This run uses the ASAP7 PDK with modified .lib files. The gates' delay, capacitance and power values were changed, so the results differ from those of the original ASAP7. The other PDK files (.lef, .gds, wire RC) are unchanged.

$ cat src/rtl/gpu_fill_engine_if.sv
// gpu_fill_engine_if
//   Fill dispatch and pixel write bundle for gpu_fill_engine.
//   Request side:  run_fill_i, corner coordinates x1/y1/x2/y2, colour r/g/b.
//   Status side:   finished_fill_o (one-cycle pulse), busy_o.
//   Pixel side:    pixel_valid_o / pixel_ready_i handshake, pixel_addr_o, pixel_rgb_o.
//   Modports:
//     slave  - the fill engine (consumes requests, produces pixel writes)
//     master - the environment (command controller plus frame-buffer arbiter)
interface gpu_fill_engine_if #(
  parameter int WIDTH_BITS   = 10,
  parameter int HEIGHT_BITS  = 9,
  parameter int CHANNEL_BITS = 8,
  parameter int ADDR_BITS    = 19
);
  logic                      run_fill_i;
  logic [WIDTH_BITS-1:0]     x1_i;
  logic [HEIGHT_BITS-1:0]    y1_i;
  logic [WIDTH_BITS-1:0]     x2_i;
  logic [HEIGHT_BITS-1:0]    y2_i;
  logic [CHANNEL_BITS-1:0]   r_i;
  logic [CHANNEL_BITS-1:0]   g_i;
  logic [CHANNEL_BITS-1:0]   b_i;
  logic                      pixel_ready_i;
  logic                      pixel_valid_o;
  logic [ADDR_BITS-1:0]      pixel_addr_o;
  logic [3*CHANNEL_BITS-1:0] pixel_rgb_o;
  logic                      finished_fill_o;
  logic                      busy_o;

  modport slave (
    input  run_fill_i, x1_i, y1_i, x2_i, y2_i, r_i, g_i, b_i, pixel_ready_i,
    output pixel_valid_o, pixel_addr_o, pixel_rgb_o, finished_fill_o, busy_o
  );

  modport master (
    output run_fill_i, x1_i, y1_i, x2_i, y2_i, r_i, g_i, b_i, pixel_ready_i,
    input  pixel_valid_o, pixel_addr_o, pixel_rgb_o, finished_fill_o, busy_o
  );
endinterface

$ cat src/rtl/gpu_fill_engine.sv
// gpu_fill_engine
//   Rectangle fill responder. Takes a fill request (two corners + colour),
//   emits one frame-buffer write per covered pixel in raster order over a
//   valid/ready port, then pulses finished_fill_o for one cycle.
//   Ports:
//     clk    - system clock
//     n_rst  - asynchronous active-low reset (aborts any fill in progress)
//     bus    - gpu_fill_engine_if.slave: request, status and pixel write port
//   Optional build macro:
//     GPU_FILL_CLIP_EN - clamp sorted corners to the visible frame
//                        (x <= SCREEN_W-1, y <= SCREEN_H-1). Without it the
//                        coordinates are used as given and addresses wrap
//                        modulo 2^ADDR_BITS.
module gpu_fill_engine #(
  parameter int SCREEN_W     = 640,
  parameter int SCREEN_H     = 480,
  parameter int WIDTH_BITS   = 10,
  parameter int HEIGHT_BITS  = 9,
  parameter int CHANNEL_BITS = 8,
  parameter int ADDR_BITS    = 19
) (
  input  logic               clk,
  input  logic               n_rst,
  gpu_fill_engine_if.slave   bus
);

  localparam logic [ADDR_BITS-1:0] ROW_STRIDE = ADDR_BITS'(SCREEN_W);

  typedef enum logic [1:0] {IDLE, SETUP, DRAW, DONE} state_t;

  typedef struct packed {
    logic [WIDTH_BITS-1:0]     xmin;
    logic [WIDTH_BITS-1:0]     xmax;
    logic [HEIGHT_BITS-1:0]    ymin;
    logic [HEIGHT_BITS-1:0]    ymax;
    logic [3*CHANNEL_BITS-1:0] rgb;
  } rect_t;

  state_t                 state;
  rect_t                  rect;
  rect_t                  req;
  logic [WIDTH_BITS-1:0]  x;
  logic [HEIGHT_BITS-1:0] y;
  logic [ADDR_BITS-1:0]   row_base;
  logic [ADDR_BITS-1:0]   row_base_init;
  logic [ADDR_BITS-1:0]   addr;
  logic                   valid;
  logic                   finished;
  logic                   busy;

  // Sort the corners (and optionally clamp) so the draw loop only ever
  // walks upward from min to max.
  always_comb begin
    req      = '0;
    req.xmin = (bus.x1_i < bus.x2_i) ? bus.x1_i : bus.x2_i;
    req.xmax = (bus.x1_i < bus.x2_i) ? bus.x2_i : bus.x1_i;
    req.ymin = (bus.y1_i < bus.y2_i) ? bus.y1_i : bus.y2_i;
    req.ymax = (bus.y1_i < bus.y2_i) ? bus.y2_i : bus.y1_i;
    req.rgb  = {bus.r_i, bus.g_i, bus.b_i};
`ifdef GPU_FILL_CLIP_EN
    if ({1'b0, req.xmin} >= (WIDTH_BITS+1)'(SCREEN_W))  req.xmin = WIDTH_BITS'(SCREEN_W-1);
    if ({1'b0, req.xmax} >= (WIDTH_BITS+1)'(SCREEN_W))  req.xmax = WIDTH_BITS'(SCREEN_W-1);
    if ({1'b0, req.ymin} >= (HEIGHT_BITS+1)'(SCREEN_H)) req.ymin = HEIGHT_BITS'(SCREEN_H-1);
    if ({1'b0, req.ymax} >= (HEIGHT_BITS+1)'(SCREEN_H)) req.ymax = HEIGHT_BITS'(SCREEN_H-1);
`endif
  end

  // Only multiply in SETUP; constant coefficient, so this reduces to shift/add.
  assign row_base_init = ADDR_BITS'(rect.ymin) * ROW_STRIDE;

  always_ff @(posedge clk or negedge n_rst) begin
    if (!n_rst) begin
      state    <= IDLE;
      rect     <= '0;
      x        <= '0;
      y        <= '0;
      row_base <= '0;
      addr     <= '0;
      valid    <= 1'b0;
      finished <= 1'b0;
      busy     <= 1'b0;
    end else begin
      case (state)
        IDLE: begin
          if (bus.run_fill_i) begin
            rect  <= req;
            busy  <= 1'b1;
            state <= SETUP;
          end
        end
        SETUP: begin
          row_base <= row_base_init;
          x        <= rect.xmin;
          y        <= rect.ymin;
          addr     <= row_base_init + ADDR_BITS'(rect.xmin);
          valid    <= 1'b1;
          state    <= DRAW;
        end
        DRAW: begin
          // Address/colour are held until the arbiter takes the write.
          if (bus.pixel_ready_i) begin
            if (x < rect.xmax) begin
              x    <= x + 1'b1;
              addr <= addr + 1'b1;
            end else if (y < rect.ymax) begin
              x        <= rect.xmin;
              y        <= y + 1'b1;
              row_base <= row_base + ROW_STRIDE;
              addr     <= row_base + ROW_STRIDE + ADDR_BITS'(rect.xmin);
            end else begin
              valid    <= 1'b0;
              finished <= 1'b1;
              state    <= DONE;
            end
          end
        end
        DONE: begin
          // run_fill_i is still high here; it is not looked at until IDLE.
          finished <= 1'b0;
          busy     <= 1'b0;
          state    <= IDLE;
        end
        default: begin
          valid    <= 1'b0;
          finished <= 1'b0;
          busy     <= 1'b0;
          state    <= IDLE;
        end
      endcase
    end
  end

  assign bus.pixel_valid_o   = valid;
  assign bus.pixel_addr_o    = addr;
  assign bus.pixel_rgb_o     = rect.rgb;
  assign bus.finished_fill_o = finished;
  assign bus.busy_o          = busy;

endmodule

$ cat src/flat_wrapper.sv
// flat-port wrapper written by rule: the top's interface ports become plain ports
module gpu_fill_engine_flat 
#(
  parameter int SCREEN_W     = 640,
  parameter int SCREEN_H     = 480,
  parameter int WIDTH_BITS   = 10,
  parameter int HEIGHT_BITS  = 9,
  parameter int CHANNEL_BITS = 8,
  parameter int ADDR_BITS    = 19
)
  (clk, n_rst, bus_run_fill_i, bus_x1_i, bus_y1_i, bus_x2_i, bus_y2_i, bus_r_i, bus_g_i, bus_b_i, bus_pixel_ready_i, bus_pixel_valid_o, bus_pixel_addr_o, bus_pixel_rgb_o, bus_finished_fill_o, bus_busy_o);
  gpu_fill_engine_if #(.WIDTH_BITS(WIDTH_BITS), .HEIGHT_BITS(HEIGHT_BITS), .CHANNEL_BITS(CHANNEL_BITS), .ADDR_BITS(ADDR_BITS)) bus_i ();
  input  logic clk;
  input  logic n_rst;
  input wire logic [$bits(bus_i.run_fill_i)-1:0] bus_run_fill_i;
  input wire logic [$bits(bus_i.x1_i)-1:0] bus_x1_i;
  input wire logic [$bits(bus_i.y1_i)-1:0] bus_y1_i;
  input wire logic [$bits(bus_i.x2_i)-1:0] bus_x2_i;
  input wire logic [$bits(bus_i.y2_i)-1:0] bus_y2_i;
  input wire logic [$bits(bus_i.r_i)-1:0] bus_r_i;
  input wire logic [$bits(bus_i.g_i)-1:0] bus_g_i;
  input wire logic [$bits(bus_i.b_i)-1:0] bus_b_i;
  input wire logic [$bits(bus_i.pixel_ready_i)-1:0] bus_pixel_ready_i;
  output wire logic [$bits(bus_i.pixel_valid_o)-1:0] bus_pixel_valid_o;
  output wire logic [$bits(bus_i.pixel_addr_o)-1:0] bus_pixel_addr_o;
  output wire logic [$bits(bus_i.pixel_rgb_o)-1:0] bus_pixel_rgb_o;
  output wire logic [$bits(bus_i.finished_fill_o)-1:0] bus_finished_fill_o;
  output wire logic [$bits(bus_i.busy_o)-1:0] bus_busy_o;
  assign bus_i.run_fill_i = bus_run_fill_i;
  assign bus_i.x1_i = bus_x1_i;
  assign bus_i.y1_i = bus_y1_i;
  assign bus_i.x2_i = bus_x2_i;
  assign bus_i.y2_i = bus_y2_i;
  assign bus_i.r_i = bus_r_i;
  assign bus_i.g_i = bus_g_i;
  assign bus_i.b_i = bus_b_i;
  assign bus_i.pixel_ready_i = bus_pixel_ready_i;
  assign bus_pixel_valid_o = bus_i.pixel_valid_o;
  assign bus_pixel_addr_o = bus_i.pixel_addr_o;
  assign bus_pixel_rgb_o = bus_i.pixel_rgb_o;
  assign bus_finished_fill_o = bus_i.finished_fill_o;
  assign bus_busy_o = bus_i.busy_o;
  gpu_fill_engine #(.SCREEN_W(SCREEN_W), .SCREEN_H(SCREEN_H), .WIDTH_BITS(WIDTH_BITS), .HEIGHT_BITS(HEIGHT_BITS), .CHANNEL_BITS(CHANNEL_BITS), .ADDR_BITS(ADDR_BITS)) u_core (.clk(clk), .n_rst(n_rst), .bus(bus_i));
endmodule
$ cat config.mk
export PLATFORM = asap7
export DESIGN_NAME = gpu_fill_engine_flat
export DESIGN_NICKNAME = d
export VERILOG_FILES = /design/src/rtl/gpu_fill_engine_if.sv /design/src/rtl/gpu_fill_engine.sv /design/src/flat_wrapper.sv
export SDC_FILE = /design/constraint.sdc
export NUM_CORES = 1
export LEC_CHECK = 0
export ABC_AREA = 1
export BC_NLDM_LIB_FILES = /design/modified/asap7sc7p5t_AO_RVT_FF_nldm_211120.lib /design/modified/asap7sc7p5t_INVBUF_RVT_FF_nldm_220122.lib /design/modified/asap7sc7p5t_OA_RVT_FF_nldm_211120.lib /design/modified/asap7sc7p5t_SIMPLE_RVT_FF_nldm_211120.lib /design/modified/asap7sc7p5t_SEQ_RVT_FF_nldm_220123.lib
export BUFFER_PORTS_ARGS = -buffer_cell BUFx2_ASAP7_75t_R
export CELL_PAD_IN_SITES_DETAIL_PLACEMENT = 0
export CELL_PAD_IN_SITES_GLOBAL_PLACEMENT = 1
export CORE_AREA = 1 1 25.7 25.9
export CORNER = BC
export CTS_CLUSTER_SIZE = 25
export DETAILED_ROUTE_END_ITERATION = 7
export DIE_AREA = 0 0 26.7 26.9
export HOLD_SLACK_MARGIN = 6.0
export PLACE_DENSITY_LB_ADDON = 0.1
export SETUP_SLACK_MARGIN = 50.0
export SLEW_MARGIN = 25
export SYNTH_ARGS = -nofsm -noshare
export SYNTH_HDL_FRONTEND = slang
export SYNTH_SLANG_ARGS = --single-unit
$ cat constraint.sdc
# times in ps, capacitances in fF
create_clock -name clk -period 590 [get_ports clk]
set_clock_uncertainty 15 [all_clocks]
set_input_delay 88.5 -clock clk [delete_from_list [all_inputs] [get_ports clk]]
set_output_delay 88.5 -clock clk [all_outputs]
set_load 1 [all_outputs]
$ cat asap7_excerpts/config.mk
# Some lines of asap7/config.mk
# The design's config.mk overrides what is set with ?=.
export DONT_USE_CELLS          = *x1p*_ASAP7* *xp*_ASAP7*
export DONT_USE_CELLS          += SDF* ICG*
export PLACE_DENSITY ?= 0.60
export MIN_ROUTING_LAYER       ?= M2
export MIN_CLK_ROUTING_LAYER   ?= M4
export MAX_ROUTING_LAYER       ?= M7
$ cat asap7_excerpts/tech.lef
# Some lines of asap7/lef/asap7_tech_1x_201209.lef
LAYER M1
  TYPE ROUTING ;
  DIRECTION VERTICAL ;
  PITCH 0.036 ;
  WIDTH 0.018 ;
END M1
LAYER M2
  TYPE ROUTING ;
  DIRECTION HORIZONTAL ;
  WIDTH 0.018 ;
  PITCH 0.045 0.036 ;
END M2
LAYER M3
  TYPE ROUTING ;
  DIRECTION VERTICAL ;
  PITCH 0.036 ;
  WIDTH 0.018 ;
END M3
LAYER M4
  TYPE ROUTING ;
  DIRECTION HORIZONTAL ;
  PITCH 0.048 ;
  WIDTH 0.024 ;
END M4
LAYER M5
  TYPE ROUTING ;
  DIRECTION VERTICAL ;
  PITCH 0.048 ;
  WIDTH 0.024 ;
END M5
LAYER M6
  TYPE ROUTING ;
  DIRECTION HORIZONTAL ;
  PITCH 0.064 ;
  WIDTH 0.032 ;
END M6
LAYER M7
  TYPE ROUTING ;
  DIRECTION VERTICAL ;
  PITCH 0.064 ;
  WIDTH 0.032 ;
  TYPE ROUTING ;
  DIRECTION VERTICAL ;
END M7
# Some lines of asap7/lef/asap7sc7p5t_28_R_1x_220121a.lef
SITE asap7sc7p5t
  CLASS CORE ;
  SIZE 0.054 BY 0.270 ;
END asap7sc7p5t
$ cat asap7_excerpts/setRC.tcl
# Some lines of asap7/setRC.tcl
# Resistance in kohm and capacitance in fF, per um of wire. Final timing uses extracted values instead.
set_layer_rc -layer M2 -resistance 4.62311E-02 -capacitance 1.84542E-01
set_layer_rc -layer M3 -resistance 3.63251E-02 -capacitance 1.53955E-01
set_layer_rc -layer M4 -resistance 2.03083E-02 -capacitance 1.89434E-01
set_layer_rc -layer M5 -resistance 1.93005E-02 -capacitance 1.71593E-01
set_layer_rc -layer M6 -resistance 1.18619E-02 -capacitance 1.76146E-01
set_layer_rc -layer M7 -resistance 1.25311E-02 -capacitance 1.47030E-01
set_wire_rc -signal -resistance 3.23151E-02 -capacitance 1.73323E-01
set_wire_rc -clock -resistance 5.13971E-02 -capacitance 1.44549E-01
$ cat asap7_excerpts/modified/cells.lib
/* modified .lib (not the original values) */
/* An excerpt, not the whole library; the values are the modified ones that the flow read. Cells:
   for some kinds of gate, the type with the most instances after synthesis of run 1. It also covers
   part of the worst setup path after synthesis of run 1. Delay tables are given for some arcs of
   that path, cut to the rows and columns near its slews and loads. Where several tables fit an
   arc's edges, the slowest sets its delay; tables that set no delay on this path are left out. The
   other tables are samples, cut to their first index points. Units and nominal conditions, the same
   in each file, are given once. Everything else is left out. */
/* /design/modified/asap7sc7p5t_AO_RVT_FF_nldm_211120.lib (modified) */
library (asap7sc7p5t_AO_RVT_FF_nldm_211120) {
  delay_model : table_lookup;
  capacitive_load_unit (1,ff);
  leakage_power_unit : "1pW";
  time_unit : "1ps";
  voltage_unit : "1V";
  nom_voltage : 0.77;
  lu_table_template (delay_template_7x7_x1) {
    variable_1 : input_net_transition;
    variable_2 : total_output_net_capacitance;
  }
  cell (AO21x1_ASAP7_75t_R) {
    area : 0.08748;
    leakage_power () {
      value : 53.3098;
    }
    pin (Y) {
      direction : output;
      function : "(A1 * A2) + (B)";
    }
    pin (A1) {
      direction : input;
      capacitance : 0.434006;
    }
    pin (A2) {
      direction : input;
      capacitance : 0.443921;
    }
    pin (B) {
      direction : input;
      capacitance : 0.444124;
    }
  }
  cell (AOI21x1_ASAP7_75t_R) {
    area : 0.11664;
    pin (Y) {
      direction : output;
      function : "(!A1 * !B) + (!A2 * !B)";
      timing () {
        related_pin : "B";
        timing_sense : negative_unate;
        timing_type : combinational;
        when : "(A1 * !A2)";
        cell_fall (delay_template_7x7_x1) {
          index_1 ("10, 20, 40");
          index_2 ("0.72, 1.44, 2.88");
          values ( \
            "8.565, 10.7211, 14.2432", \
            "10.7936, 13.5874, 18.0393", \
            "13.6855, 17.3679, 23.3249" \
          );
        }
      }
    }
    pin (A1) {
      direction : input;
      capacitance : 0.867853;
    }
    pin (A2) {
      direction : input;
      capacitance : 0.762839;
    }
    pin (B) {
      direction : input;
      capacitance : 0.869134;
    }
  }
}
/* /design/modified/asap7sc7p5t_INVBUF_RVT_FF_nldm_220122.lib (modified) */
library (asap7sc7p5t_INVBUF_RVT_FF_nldm_211120) {
  lu_table_template (delay_template_7x7_x1) {
    variable_1 : input_net_transition;
    variable_2 : total_output_net_capacitance;
  }
  cell (BUFx2_ASAP7_75t_R) {
    area : 0.0729;
    leakage_power () {
      value : 62.6246;
    }
    pin (Y) {
      direction : output;
      function : "A";
      timing () {
        related_pin : "A";
        timing_sense : positive_unate;
        timing_type : combinational;
        cell_rise (delay_template_7x7_x1) {
          index_1 ("5, 10");
          index_2 ("1.44, 2.88");
          values ( \
            "11.293, 13.3283", \
            "12.65, 14.6801" \
          );
        }
      }
    }
    pin (A) {
      direction : input;
      capacitance : 0.536649;
    }
  }
  cell (INVx1_ASAP7_75t_R) {
    area : 0.04374;
    leakage_power () {
      value : 40.4441;
    }
    pin (Y) {
      direction : output;
      function : "!A";
      timing () {
        related_pin : "A";
        timing_sense : negative_unate;
        timing_type : combinational;
        cell_fall (delay_template_7x7_x1) {
          index_1 ("10, 20, 40, 80");
          index_2 ("0.72, 1.44, 2.88");
          values ( \
            "6.8561, 9.20658, 13.1889", \
            "8.63202, 11.7858, 16.6563", \
            "10.8472, 15.0994, 21.6854", \
            "13.4631, 19.169, 27.8644" \
          );
        }
      }
    }
    pin (A) {
      direction : input;
      capacitance : 0.492276;
    }
  }
}
/* /design/modified/asap7sc7p5t_OA_RVT_FF_nldm_211120.lib (modified) */
library (asap7sc7p5t_OA_RVT_FF_nldm_211120) {
  lu_table_template (delay_template_7x7_x1) {
    variable_1 : input_net_transition;
    variable_2 : total_output_net_capacitance;
  }
  cell (OAI21x1_ASAP7_75t_R) {
    area : 0.11664;
    leakage_power () {
      value : 70.5124;
    }
    pin (Y) {
      direction : output;
      function : "(!A1 * !A2) + (!B)";
      timing () {
        related_pin : "A1";
        timing_sense : negative_unate;
        timing_type : combinational;
        cell_rise (delay_template_7x7_x1) {
          index_1 ("5, 10");
          index_2 ("0.72, 1.44, 2.88");
          values ( \
            "8.23403, 10.3032, 14.3068", \
            "9.85988, 11.8966, 15.9124" \
          );
        }
      }
    }
    pin (A1) {
      direction : input;
      capacitance : 1.21443;
    }
    pin (A2) {
      direction : input;
      capacitance : 1.05734;
    }
    pin (B) {
      direction : input;
      capacitance : 1.35131;
    }
  }
}
/* /design/modified/asap7sc7p5t_SIMPLE_RVT_FF_nldm_211120.lib (modified) */
library (asap7sc7p5t_SIMPLE_RVT_FF_nldm_250407) {
  lu_table_template (delay_template_7x7) {
    variable_1 : input_net_transition;
    variable_2 : total_output_net_capacitance;
  }
  power_lut_template (power_template_7x7) {
    variable_1 : input_transition_time;
    variable_2 : total_output_net_capacitance;
  }
  cell (AND2x2_ASAP7_75t_R) {
    area : 0.08748;
    cell_leakage_power : 110.581;
    leakage_power () {
      value : 110.581;
    }
    pin (Y) {
      direction : output;
      function : "(A * B)";
      timing () {
        related_pin : "A";
        timing_sense : positive_unate;
        timing_type : combinational;
        cell_rise (delay_template_7x7) {
          index_1 ("5, 10");
          index_2 ("1.44, 2.88, 5.76");
          values ( \
            "17.4452, 20.4323, 25.5851", \
            "18.6096, 21.5939, 26.7399" \
          );
        }
      }
    }
    pin (A) {
      direction : input;
      capacitance : 0.508974;
    }
    pin (B) {
      direction : input;
      capacitance : 0.51931;
    }
  }
  cell (FAx1_ASAP7_75t_R) {
    area : 0.20412;
    pin (CON) {
      direction : output;
      function : "(!A * !B) + (!A * !CI) + (!B * !CI)";
    }
    pin (SN) {
      direction : output;
      function : "(A * B * !CI) + (A * !B * CI) + (!A * B * CI) + (!A * !B * !CI)";
      timing () {
        related_pin : "A";
        timing_sense : positive_unate;
        timing_type : combinational;
        when : "(!B * CI)";
        cell_rise (delay_template_7x7) {
          index_1 ("10, 20, 40, 80");
          index_2 ("0.72, 1.44, 2.88");
          values ( \
            "23.2237, 30.8963, 46.0721", \
            "24.6569, 32.489, 47.7886", \
            "27.1471, 35.2212, 50.8841", \
            "31.1228, 39.855, 56.2784" \
          );
        }
      }
    }
    pin (A) {
      direction : input;
      capacitance : 1.51203;
    }
    pin (B) {
      direction : input;
      capacitance : 1.65907;
    }
    pin (CI) {
      direction : input;
      capacitance : 1.22195;
    }
  }
  cell (MAJx2_ASAP7_75t_R) {
    area : 0.13122;
    cell_leakage_power : 90.0204;
    leakage_power () {
      value : 90.0204;
    }
    pin (Y) {
      direction : output;
      function : "(A * B) + (A * C) + (B * C)";
    }
    pin (A) {
      direction : input;
      capacitance : 0.488466;
    }
    pin (B) {
      direction : input;
      capacitance : 0.925518;
    }
    pin (C) {
      direction : input;
      capacitance : 0.797024;
    }
  }
  cell (NAND2x1_ASAP7_75t_R) {
    area : 0.08748;
    cell_leakage_power : 74.4833;
    leakage_power () {
      value : 74.4833;
    }
    pin (Y) {
      direction : output;
      function : "(!A) + (!B)";
      timing () {
        related_pin : "B";
        timing_sense : negative_unate;
        timing_type : combinational;
        cell_fall (delay_template_7x7) {
          index_1 ("5, 10");
          index_2 ("0.72, 1.44");
          values ( \
            "4.31768, 5.61819", \
            "5.28241, 6.83982" \
          );
        }
      }
      internal_power () {
        related_pin : "B";
        rise_power (power_template_7x7) {
          index_1 ("5, 10, 20");
          index_2 ("0.72, 1.44");
          values ( \
            "0.251222, 0.274667", \
            "0.22913, 0.24947", \
            "0.221319, 0.233488" \
          );
        }
      }
    }
    pin (A) {
      direction : input;
      capacitance : 0.884764;
    }
    pin (B) {
      direction : input;
      capacitance : 0.886051;
    }
  }
  cell (NOR2x1_ASAP7_75t_R) {
    area : 0.08748;
    cell_leakage_power : 45.8729;
    leakage_power () {
      value : 45.8729;
    }
    pin (Y) {
      direction : output;
      function : "(!A * !B)";
    }
    pin (A) {
      direction : input;
      capacitance : 1.04586;
    }
    pin (B) {
      direction : input;
      capacitance : 1.06002;
    }
  }
  cell (NOR2x2_ASAP7_75t_R) {
    area : 0.1458;
    pin (Y) {
      direction : output;
      function : "(!A * !B)";
      timing () {
        related_pin : "A";
        timing_sense : negative_unate;
        timing_type : combinational;
        cell_fall (delay_template_7x7) {
          index_1 ("20, 40, 80");
          index_2 ("1.44, 2.88, 5.76");
          values ( \
            "11.7872, 14.322, 18.5767", \
            "15.1553, 18.4894, 24.0099", \
            "19.7303, 24.0369, 31.3013" \
          );
        }
      }
    }
    pin (A) {
      direction : input;
      capacitance : 2.02398;
    }
    pin (B) {
      direction : input;
      capacitance : 2.13752;
    }
  }
  cell (OR2x2_ASAP7_75t_R) {
    area : 0.08748;
    cell_leakage_power : 91.8471;
    leakage_power () {
      value : 91.8471;
    }
    pin (Y) {
      direction : output;
      function : "(A) + (B)";
      timing () {
        related_pin : "B";
        timing_sense : positive_unate;
        timing_type : combinational;
        cell_rise (delay_template_7x7) {
          index_1 ("10, 20, 40");
          index_2 ("1.44, 2.88");
          values ( \
            "20.0072, 23.1268", \
            "23.6997, 26.8157", \
            "28.8387, 32.0388" \
          );
        }
      }
    }
    pin (A) {
      direction : input;
      capacitance : 0.470778;
    }
    pin (B) {
      direction : input;
      capacitance : 0.469074;
    }
  }
  cell (TIEHIx1_ASAP7_75t_R) {
    area : 0.04374;
    cell_leakage_power : 1.15025;
    leakage_power () {
      value : 1.15025;
    }
    pin (H) {
      direction : output;
      function : "1";
    }
  }
  cell (XOR2x2_ASAP7_75t_R) {
    area : 0.16038;
    cell_leakage_power : 105.672;
    leakage_power () {
      value : 105.672;
    }
    pin (Y) {
      direction : output;
      function : "(A * !B) + (!A * B)";
      timing () {
        related_pin : "A";
        timing_sense : non_unate;
        timing_type : combinational;
        cell_rise (delay_template_7x7) {
          index_1 ("5, 10");
          index_2 ("1.44, 2.88");
          values ( \
            "21.1238, 23.4879", \
            "22.4656, 24.8335" \
          );
        }
      }
      internal_power () {
        related_pin : "B";
        rise_power (power_template_7x7) {
          index_1 ("5, 10, 20");
          index_2 ("1.44, 2.88");
          values ( \
            "1.11579, 1.12745", \
            "1.10523, 1.11924", \
            "1.09925, 1.11239" \
          );
        }
      }
    }
    pin (A) {
      direction : input;
      capacitance : 0.985868;
    }
    pin (B) {
      direction : input;
      capacitance : 1.07092;
    }
  }
}
/* /design/modified/asap7sc7p5t_SEQ_RVT_FF_nldm_220123.lib (modified) */
library (asap7sc7p5t_SEQ_RVT_FF_nldm_220123) {
  lu_table_template (delay_template_7x7) {
    variable_1 : input_net_transition;
    variable_2 : total_output_net_capacitance;
  }
  power_lut_template (passive_power_template_7x1) {
    variable_1 : input_transition_time;
  }
  cell (DFFASRHQNx1_ASAP7_75t_R) {
    area : 0.37908;
    leakage_power () {
      value : 143.003;
    }
    pin (QN) {
      direction : output;
      function : "IQN";
      timing () {
        related_pin : "CLK";
        timing_sense : non_unate;
        timing_type : rising_edge;
        cell_fall (delay_template_7x7) {
          index_1 ("5, 10");
          index_2 ("1.44, 2.88");
          values ( \
            "31.9482, 36.9377", \
            "33.1625, 38.1527" \
          );
        }
      }
    }
    pin (CLK) {
      direction : input;
      capacitance : 0.477994;
      internal_power () {
        when : "(!D * !RESETN * !SETN * !QN)";
        rise_power (passive_power_template_7x1) {
          index_1 ("5, 10");
          values ( \
            "0.21408, 0.210982" \
          );
        }
      }
    }
    pin (D) {
      direction : input;
      capacitance : 0.592258;
    }
    pin (RESETN) {
      direction : input;
      capacitance : 0.762764;
    }
    pin (SETN) {
      direction : input;
      capacitance : 1.10624;
    }
    ff (IQN,IQNN) {
      clear : "!SETN";
      clocked_on : "CLK";
      next_state : "!D";
      preset : "!RESETN";
    }
  }
}
# results with the modified .lib
# Use of the excerpt's cells after synthesis of run 1
# synth_cells_by_type
cell_type,n,total_area_um2
NAND2x1,333,29.131
INVx1,187,8.179
DFFASRHQNx1,117,44.352
OAI21x1,81,9.448
XOR2x2,59,9.462
AO21x1,54,4.724
BUFx2,51,3.718
NOR2x1,48,4.199
AND2x2,46,4.024
OR2x2,16,1.400
AOI21x1,10,1.166
MAJx2,8,1.050
NOR2x2,5,0.729
FAx1,4,0.816
TIEHIx1,1,0.044
types not in the excerpt (22),200,27.979
all cells,1220,150.422

# Slew, load and delay along the worst setup path after synthesis of run 1
# No wires, ideal clock.
# synth_launch
path_kind,register to register
launch_clock_arrival_ps,0.0
# synth_arcs
cell_type,pins,edges,in_slew_ps,load_cap_fF,cell_delay_ps
DFFASRHQNx1,CLK -> QN,rise -> fall,0.0,2.52,34.5
INVx1,A -> Y,fall -> rise,19.7,5.21,25.7
FAx1,A -> SN,rise -> rise,39.5,2.41,45.7
INVx1,A -> Y,rise -> fall,48.3,0.86,12.3
NAND2x1,A -> Y,fall -> rise,16.0,0.87,9.9
AOI21x1,B -> Y,rise -> fall,10.7,1.33,10.6
NAND2x1,A -> Y,fall -> rise,15.7,1.94,12.5
NOR2x1,B -> Y,rise -> fall,15.5,2.95,15.9
NAND3x2,C -> Y,fall -> rise,21.0,3.98,17.0
NOR2x2,A -> Y,rise -> fall,20.6,4.07,16.2
NAND2x1,A -> Y,fall -> rise,18.8,1.35,11.9
OR2x2,B -> Y,rise -> rise,13.4,1.66,21.7
FAx1,B -> SN,rise -> fall,11.5,0.44,21.1
AO21x1,B -> Y,fall -> fall,17.9,1.05,24.8
NAND3x1,C -> Y,fall -> rise,12.3,0.49,10.7
INVx1,A -> Y,rise -> fall,11.8,0.86,7.6
NAND2x1,A -> Y,fall -> rise,8.7,0.88,8.0
NAND2x1,B -> Y,rise -> fall,9.3,0.59,4.9
# synth_capture
arrival_ps,310.9
required_ps,571.0
slack_ps,260.0

# results with the modified .lib
==> run_results.csv, run 1 <==
group,metric,value,unit
critical_path,arrival,434,ps
layout,postLayoutCellArea,170,um^2
job,drv_cap,0,
logic_synthesis,avgSynthCellArea,0.123,um^2
cts,cts_resized,0,
global_routing,grt_pass1_wl,5270,um
die,num_io_pins,112,
die,fp.dieW,26.7,um
sta,drv_slew,0,
critical_path,critPathMaxStageDelay,66,ps
worst_hold_path,hp-class,"reg2reg",
sta,rsz0062_at_grt,"false",
critical_path,crit_slowest_cell,"NOR2x2",
layout,final_common_cell,"NAND2x1",
route,drtIter0Drc,121,
route,finalWirelength,3410,um
cts,clock_latency,54,ps
cts,clkTransAtPathRegs,8,ps
sta,maxSlewHeadroom,40.6,%
critical_path,start_kind,"register",
sta,max_freq,2.46,GHz
die,initial_core_util,24.9,%
placed_design,placed_cell_area,163,um^2
logic_synthesis,ys_ff_latch,117,
sta,setup-tns-final,0,ps
cts,htreeDepth,4,
critical_path,end_kind,"register",
logic_synthesis,synth_area_leaders,"DFFASRHQNx1, NAND2x1, NAND3x1",
placed_design,portBuffers,111,
critical_path,crit_required,617,ps
route,ant_nets,0,
layout,layout_common_cells,"NAND2x1, INVx1, DFFASRHQNx1, TIEHIx1, BUFx2",
critical_path,worst-setup-path-type,"reg2reg",
cts,ctsHoldBuffers,0,
route,vias_per_cell,6.02,
logic_synthesis,ys_types,37,
critical_path,cp_max_fo,43,
logic_synthesis,ys_warn_count,1,
layout,stdcell_count,1592,
sta,worst_pin_slew,190,ps
global_routing,grt_max_degree,70,
placed_design,gp_congestion,0.535,
logic_synthesis,yosysTopAreaCell,"DFFASRHQNx1",
logic_synthesis,seq_area_frac_synth,29.5,%
sta,whs,17.9,ps
cts,cts_max_path_buffers,2,
critical_path,crit_buf_inv,3,
sta,finalHoldViolations,0,
layout,drive_gt1_share,24.3,%
die,fp.dieArea,718,um^2
cts,numClockSinks,117,
layout,fillers,2916,
logic_synthesis,syn_inst,1220,
placed_design,hpwl,2580,um
die,die_y,26.9,um
cts,cts_tree,"done",
route,dr.pass1.iters,3,
critical_path,path_cells,"INVx3 -> NOR2x2 -> INVx4 -> OR2x2 -> AND2x4 -> NAND3x2 -> INVx3 -> NAND2x1 -> OAI21x1",
global_routing,grt_pass1_vias,9112,
critical_path,critical_path.top_delay_family,"simple AND/OR/NAND/NOR gates",
power,p_leak,85.1,nW
cts,ctsRootBufferMaster,"BUFx8",
sta,period_share,68.9,%
layout,syn2layout_area_growth,13.1,%
placed_design,dp_cells,1561,
die,rows,91,
layout,diodes,0,
route,vias,9591,
logic_synthesis,syn_area,150,um^2
power,p_per_area,14900,mW/mm^2
logic_synthesis,synth_ff_type,"DFFASRHQNx1",
sta,setup_viol,0,
global_routing,gr-total-overflow,0,
route,drt_drc_violations_left,0,
layout,layout.nets,1468,
cts,cts_setup_buffers,0,
cts,cts_buffers,17,
power,ir_worst_vdd,3260,uV
critical_path,cpMostUsedCell,"INVx3",
logic_synthesis,synth.top_cell.area_share,29.5,%
global_routing,grt_usage,6.01,%
sta,fin_crit,406,ps
logic_synthesis,synth-async-reset-ratio,100,%
layout,final_core_util,28.1,%
die,core,605,um^2
outcome,status,"completed",
route,wl_per_cell,2.14,um
## path summary, 6_finish.rpt
path,slack (ps),cells past startpoint,start,endpoint
worst min-delay path,18,1,u_core.bus.pixel_valid_o,u_core.bus.pixel_valid_o
worst min register to register,18,1,u_core.bus.pixel_valid_o,u_core.bus.pixel_valid_o
max in group asynchronous,424,2,n_rst,u_core.bus.pixel_addr_o[18]
min in group asynchronous,41,1,n_rst,u_core.bus.pixel_rgb_o[10]
worst max register to register,184,9,u_core.state[0],u_core.y[3]
worst max-delay path,184,9,u_core.state[0],u_core.y[3]
## cell type report
cell class | instances | area (um^2) | share of cell area (%)
Clock inverter | 13 | 1.14 | 0.668
Tie cell | 117 | 5.12 | 3.01
Multi-Input combinational cell | 825 | 90.7 | 53.3
Sequential cell | 117 | 44.4 | 26.1
Timing Repair Buffer | 116 | 8.70 | 5.11
Tap cell | 182 | 5.31 | 3.12
Inverter | 204 | 9.29 | 5.46
Clock buffer | 18 | 5.63 | 3.31
## state kept, by name, indices dropped and copies added, names as in the netlist
signal / count
u_core.bus.pixel_rgb_o: 24
u_core.rect: 38
u_core.state: 2
u_core.bus.pixel_addr_o: 19
u_core.bus.busy_o: 1
u_core.y: 9
u_core.bus.pixel_valid_o: 1
u_core.x: 10
u_core.bus.finished_fill_o: 1
u_core.row_base: 12
## where the power goes
group	internal, W	total (W)	switching (W)
registers	0.000326	0.000462	0.000136
logic	0.000689	0.00172	0.00103
clock network	0.000202	0.000354	0.000152
total	0.00122	0.00253	0.00131
## routing by layer
| metal | routed length [um] | track usage, % |
|---|---|---|
| M2 | 1650 | 15.2 |
| M3 | 1490 | 10.4 |
| M4 | 181 | 2.43 |
| M5 | 88 | 1.59 |
| M6 | 0 | 0 |
| M7 | 0 | 0 |
## Yosys cell counts (4+ instances only)
master	n
AND2x2	46
AND3x1	6
AO21x1	54
AO22x1	11
AOI21x1	10
BUFx2	51
BUFx3	11
BUFx6f	6
DFFASRHQNx1	117
FAx1	4
INVx1	187
INVx2	12
MAJx2	8
NAND2x1	333
NAND2x2	17
NAND3x1	90
NOR2x1	48
NOR2x2	5
OA21x2	8
OAI21x1	81
OR2x2	16
XNOR2x2	13
XOR2x2	59
## kinds of logic (layout without fill, tap and decap cells)
logic type | after synthesis | count (layout) | share of synthesized area (%)
other | 1 | 117 | 0.0291
adder cells (fa/ha/maj) | 12 | 12 | 1.24
AO/OA/AOI/OAI | 167 | 167 | 12.0
buffers and inverters | 277 | 351 | 10.2
AND/OR/NAND/NOR | 571 | 571 | 39.0
flip-flops | 117 | 117 | 29.5
XOR/XNOR | 75 | 75 | 8.03
## metrics by stage
step	setup slack (ps)	power [W]
3_5_place_dp	193	0.00221
2_1_floorplan	260	0.00199
6_report	184	0.00253
4_1_cts	191	0.00258
3_3_place_gp	198	0.00221
5_1_grt	160	0.00269
Power figures use the tool's default switching activity.
==> run 2: changes to the inputs <==
clock period = 330 ps   (was 590 ps; I/O delays follow)
# results with the modified .lib
==> run_results.csv, run 2 (synthesized netlist as in run 1, its figures left out) <==
group,metric,value,unit
outcome,status,"completed",
sta,rsz0062_at_grt,"true",
power,p_leak,89.9,nW
layout,fillers,2922,
power,p_per_area,26100,mW/mm^2
sta,whs,9.70,ps
critical_path,worst-setup-path-type,"reg2reg",
sta,worst_pin_slew,174,ps
critical_path,end_kind,"register",
route,vias_per_cell,5.89,
route,wl_per_cell,2.03,um
die,fp.dieW,26.7,um
route,drtIter0Drc,121,
sta,period_share,90.0,%
power,switching_power,0.00238,W
sta,setup_viol,0,
power,intPower,0.00227,W
critical_path,crit_required,361,ps
critical_path,cpMostUsedCell,"NAND2x1",
route,ant_nets,0,
worst_hold_path,hp-class,"in2reg",
route,finalWirelength,3420,um
power,clkPwrFrac,14.6,%
layout,layout.nets,1554,
global_routing,grt_pass1_wl,5330,um
cts,clock_latency,53,ps
die,core,605,um^2
cts,cts_tree,"done",
power,swShare,51.2,%
critical_path,critPathMaxStageDelay,54,ps
die,num_io_pins,112,
global_routing,gr-total-overflow,0,
critical_path,start_kind,"register",
layout,drive_gt1_share,29.2,%
job,drv_cap,0,
cts,cts_max_path_buffers,2,
power,finalPower,0.00465,W
critical_path,cp_max_fo,9,
global_routing,grt_usage,6.05,%
layout,final_common_cell,"NAND2x1",
critical_path,crit_slowest_cell,"DFFASRHQNx1",
critical_path,arrival,328,ps
cts,cts_buffers,17,
route,drt_drc_violations_left,0,
sta,finalHoldViolations,0,
power,p_seq_share,17.2,%
layout,syn2layout_area_growth,18.4,%
route,vias,9893,
layout,regMostFlops,"u_core.rect",
layout,diodes,0,
critical_path,path_cells,"XOR2x1 -> INVx1 -> NAND2x1 -> NAND2x1 -> INVx1 -> NAND3x1 -> NAND2x1 -> NAND2x1 -> NAND2x1 -> NAND2x1 -> OR2x2 -> FAx1 -> AO21x1 -> NAND3x1 -> INVx2 -> NAND2x1 -> NAND2x1",
placed_design,gp_congestion,0.541,
sta,max_freq,3.37,GHz
die,initial_core_util,24.9,%
global_routing,grt_pass1_vias,9526,
power,pwr-share-comb,68.2,%
sta,setup-tns-final,0,ps
sta,drv_slew,0,
route,dr.pass1.iters,3,
sta,fin_crit,297,ps
die,die_y,26.9,um
layout,largest_reg_flops,38,
cts,numClockSinks,117,
placed_design,hpwl,2670,um
sta,maxSlewHeadroom,45.7,%
power,ir_worst_vdd,6210,uV
cts,htreeDepth,4,
global_routing,grt_max_degree,74,
placed_design,portBuffers,111,
die,rows,91,
cts,clkTransAtPathRegs,8,ps
cts,ctsRootBufferMaster,"BUFx8",
die,fp.dieArea,718,um^2
layout,layout_common_cells,"NAND2x1, INVx1, BUFx2",
-- run 2: cell type report --
cell class | instances | area [um^2] | share of cell area (%)
Clock buffer | 20 | 6.27 | 3.52
Inverter | 204 | 9.37 | 5.26
Clock inverter | 12 | 1.20 | 0.671
Tie cell | 117 | 5.12 | 2.87
Tap cell | 182 | 5.31 | 2.98
Multi-Input combinational cell | 825 | 90.8 | 51.0
Timing Repair Buffer | 202 | 15.6 | 8.76
Sequential cell | 117 | 44.4 | 24.9
-- run 2: routing by layer --
layer	wire length (um)	up-vias	GRT usage, %
M7	0	-	0
M6	0	0	0
M5	84	0	1.84
M4	154	73	1.93
M3	1520	231	10.8
M2	1650	5502	15.3
M1	-	4087	-
-- run 2: what timing repair did --
item | 4_1_cts | 5_1_grt
resized for setup | 0 | 5
hold buffers | 53 | 0
setup buffers | 7 | 6
pin swaps | 10 | 13
endpoints found under the setup margin | 8 | 13
cloned | 0 | 0
endpoints found under the hold margin | 52 | 0
-- run 2: through the flow --
step / area (um^2) / utilization [%] / std cells / setup slack (ps)
global placement: 165 / 27.3 / 1581 / 21.7
detailed placement: 165 / 27.3 / 1581 / 18.6
CTS: 177 / 29.3 / 1673 / 16.3
global route: 178 / 29.4 / 1679 / 14.4
finish: 178 / 29.4 / 1679 / 33.0
floorplan: 156 / - / 1336 / 20.3
-- run 2: final timing paths --
| check | depth (start not counted) | from | slack (ps) | end |
|---|---|---|---|---|
| hold / removal | 5 | bus_x2_i[1] | 10 | u_core.rect[53] |
| setup / recovery | 17 | u_core.rect[37] | 33 | u_core.bus.pixel_addr_o[17] |
| setup reg to reg | 17 | u_core.rect[37] | 33 | u_core.bus.pixel_addr_o[17] |
| min in group asynchronous | 3 | n_rst | 14 | u_core.row_base[10] |
| max in group asynchronous | 4 | n_rst | 234 | u_core.rect[44] |
| hold reg to reg | 1 | u_core.bus.pixel_valid_o | 17 | u_core.bus.pixel_valid_o |
-- run 2: power groups by stage --
stage,logic [W],clock network [W],registers [W]
after floorplan,0.00283,0,0.000750
after CTS,0.00321,0.000700,0.000804
final,0.00317,0.000680,0.000799
after global placement,0.00318,0,0.000807
after detailed placement,0.00317,0,0.000810
after global routing,0.00339,0.000719,0.000821
-- run 2: critical path: cells and delay by family, from the launching register on --
family,cells,cell delay [ps]
AOI/OAI and AO/OA,1,25
xor gates and xnor gates,1,23
adders and majority gates,1,22
buffers and inverters,3,29
DFF,1,54
and+or+nand+nor,11,120
==> run 3: changes to the inputs <==
SKIP_CTS_REPAIR_TIMING = 1   (was unset)
clock period = 302 ps   (was 330 ps; I/O delays follow)
# results with the modified .lib
==> run_results.csv, run 3 (synthesized netlist as in run 1, its figures left out) <==
group,metric,value,unit
cts,cts_buffers,17,
global_routing,grt_pass1_vias,9110,
global_routing,grt_pass1_wl,5230,um
placed_design,placed_cell_area,167,um^2
layout,layout.nets,1584,
layout,final_common_cell,"NAND2x1",
layout,postLayoutCellArea,181,um^2
route,wl_m2,1660,um
global_routing,use_m3,10.5,%
cts,htreeDepth,4,
global_routing,grt_use_m4,2.11,%
critical_path,critPathMaxStageDelay,42,ps
die,num_io_pins,112,
critical_path,r2r_setup_slack,-2,ps
sta,max_freq,3.29,GHz
critical_path,end_kind,"register",
power,ir_worst_vdd,7700,uV
layout,syn2layout_area_growth,20.5,%
sta,setup_slack,-1.50,ps
power,p_leak,92.0,nW
die,initial_core_util,24.9,%
worst_hold_path,hp-class,"in2reg",
sta,rsz0062_at_grt,"true",
route,drtIter0Drc,148,
route,wl_per_cell,1.99,um
sta,setup_viol,1,
power,finalPower,0.00523,W
route,finalWirelength,3400,um
cts,cts_max_path_buffers,2,
die,core,605,um^2
layout,regMostFlops,"u_core.rect",
global_routing,gr-max-usage-layer,"M2",
critical_path,r2r_start,"u_core.rect[33]",
route,wl_m4,150,um
global_routing,gr-total-overflow,0,
route,dr_wl_m3,1520,um
placed_design,portBuffers,111,
route,dr.pass1.iters,4,
placed_design,hpwl,2640,um
die,fp.dieW,26.7,um
global_routing,grt_usage,5.95,%
sta,maxSlewHeadroom,59.9,%
layout,stdcell_count,1709,
layout,layout_common_cells,"NAND2x1, INVx1, BUFx2",
cts,clkTransAtPathRegs,8,ps
cts,numClockSinks,117,
worst_hold_path,hp-start,"bus_x2_i[3]",
die,fp.dieArea,718,um^2
layout,largest_reg_flops,38,
route,ant_nets,0,
placed_design,gp_congestion,0.540,
layout,drive_gt1_share,30.6,%
critical_path,crit_required,331,ps
layout,diodes,0,
placed_design,dp_cells,1594,
outcome,violations,"negative setup slack",
power,p_per_area,28900,mW/mm^2
cts,clock_latency,56,ps
global_routing,grt_max_degree,75,
sta,finalHoldViolations,0,
critical_path,crit_slowest_cell,"DFFASRHQNx1",
route,vias,10056,
critical_path,cp_max_fo,4,
critical_path,cpMostUsedCell,"NAND2x1",
layout,fillers,2998,
die,rows,91,
cts,ctsRootBufferMaster,"BUFx8",
critical_path,start_kind,"register",
critical_path,worst-setup-path-type,"reg2reg",
critical_path,path_cells,"NOR2x2 -> FAx1 -> INVx1 -> NAND2x1 -> AOI21x1 -> NAND2x1 -> NOR2x2 -> NAND3x2 -> NOR2x2 -> NAND2x1 -> OR2x2 -> FAx1 -> AO21x1 -> NAND3x1 -> INVx1 -> NAND2x1 -> NAND2x1",
critical_path,arrival,332,ps
route,vias_per_cell,5.88,
layout,final_core_util,30.0,%
job,drv_cap,0,
outcome,status,"finished, violations left",
sta,fin_crit,304,ps
global_routing,grtUsagem2,15.1,%
cts,cts_tree,"done",
route,drt_drc_violations_left,0,
die,die_y,26.9,um
sta,whs,7.88,ps
critical_path,worstSetupStartpoint,"u_core.rect[33]",
sta,worst_pin_slew,128,ps
sta,drv_slew,0,
sta,period_share,100,%
-- run 3: cell types whose count changed in the layout (fill, tap and decap cells not counted), sizes merged --
| cell | change |
|---|---|
| BUF | +33 |
| CKINVDC | -1 |
| INV | -2 |
-- run 3: area by class of cell --
cell class	count	area, um^2	share of cell area [%]
timing repair buffer	232	18.3	10.1
tap	182	5.31	2.93
sequential	117	44.4	24.5
inverter	204	9.40	5.19
clock buffer	23	7.23	3.99
multi-input combinational	825	90.8	50.1
clock inverter	9	0.685	0.378
tie	117	5.12	2.82
-- run 3: path summary, 6_finish.rpt --
check / to / cells past startpoint
max reg2reg: u_core.bus.pixel_addr_o[17] / 17
max in group asynchronous: u_core.bus.pixel_addr_o[15] / 4
min reg2reg: u_core.bus.pixel_valid_o / 1
min: u_core.rect[55] / 5
max: u_core.bus.pixel_addr_o[17] / 17
min in group asynchronous: u_core.bus.busy_o / 4
-- run 3: per-layer routing --
layer	share of wire, %	up-vias
M1	-	4148
M2	49	5603
M3	45	234
M4	4.4	69
M5	2.1	2
M6	0.12	0
M7	0	-
-- run 3: critical path, delay by kind of cell, from the launching register on --
kind / cells / cell delay (ps)
compound gates: 2 / 35
buf+inv: 2 / 19
fa+ha+maj: 2 / 54
simple gates: 11 / 125
flops: 1 / 42
-- run 3: power breakdown --
group	internal (W)	switching, W
Combinational	0.00147	0.00209
Sequential	0.000637	0.000226
Clock	0.000500	0.000307
-- run 3: per-stage QoR --
stage,TNS [ps],setup WS (ps)
after floorplan,-7.75,-7.75
after detailed placement,-0.213,-0.213
final,-1.50,-1.50
after CTS,-9.12,-9.12
after global placement,0,5.24
after global routing,-14.3,-14.1
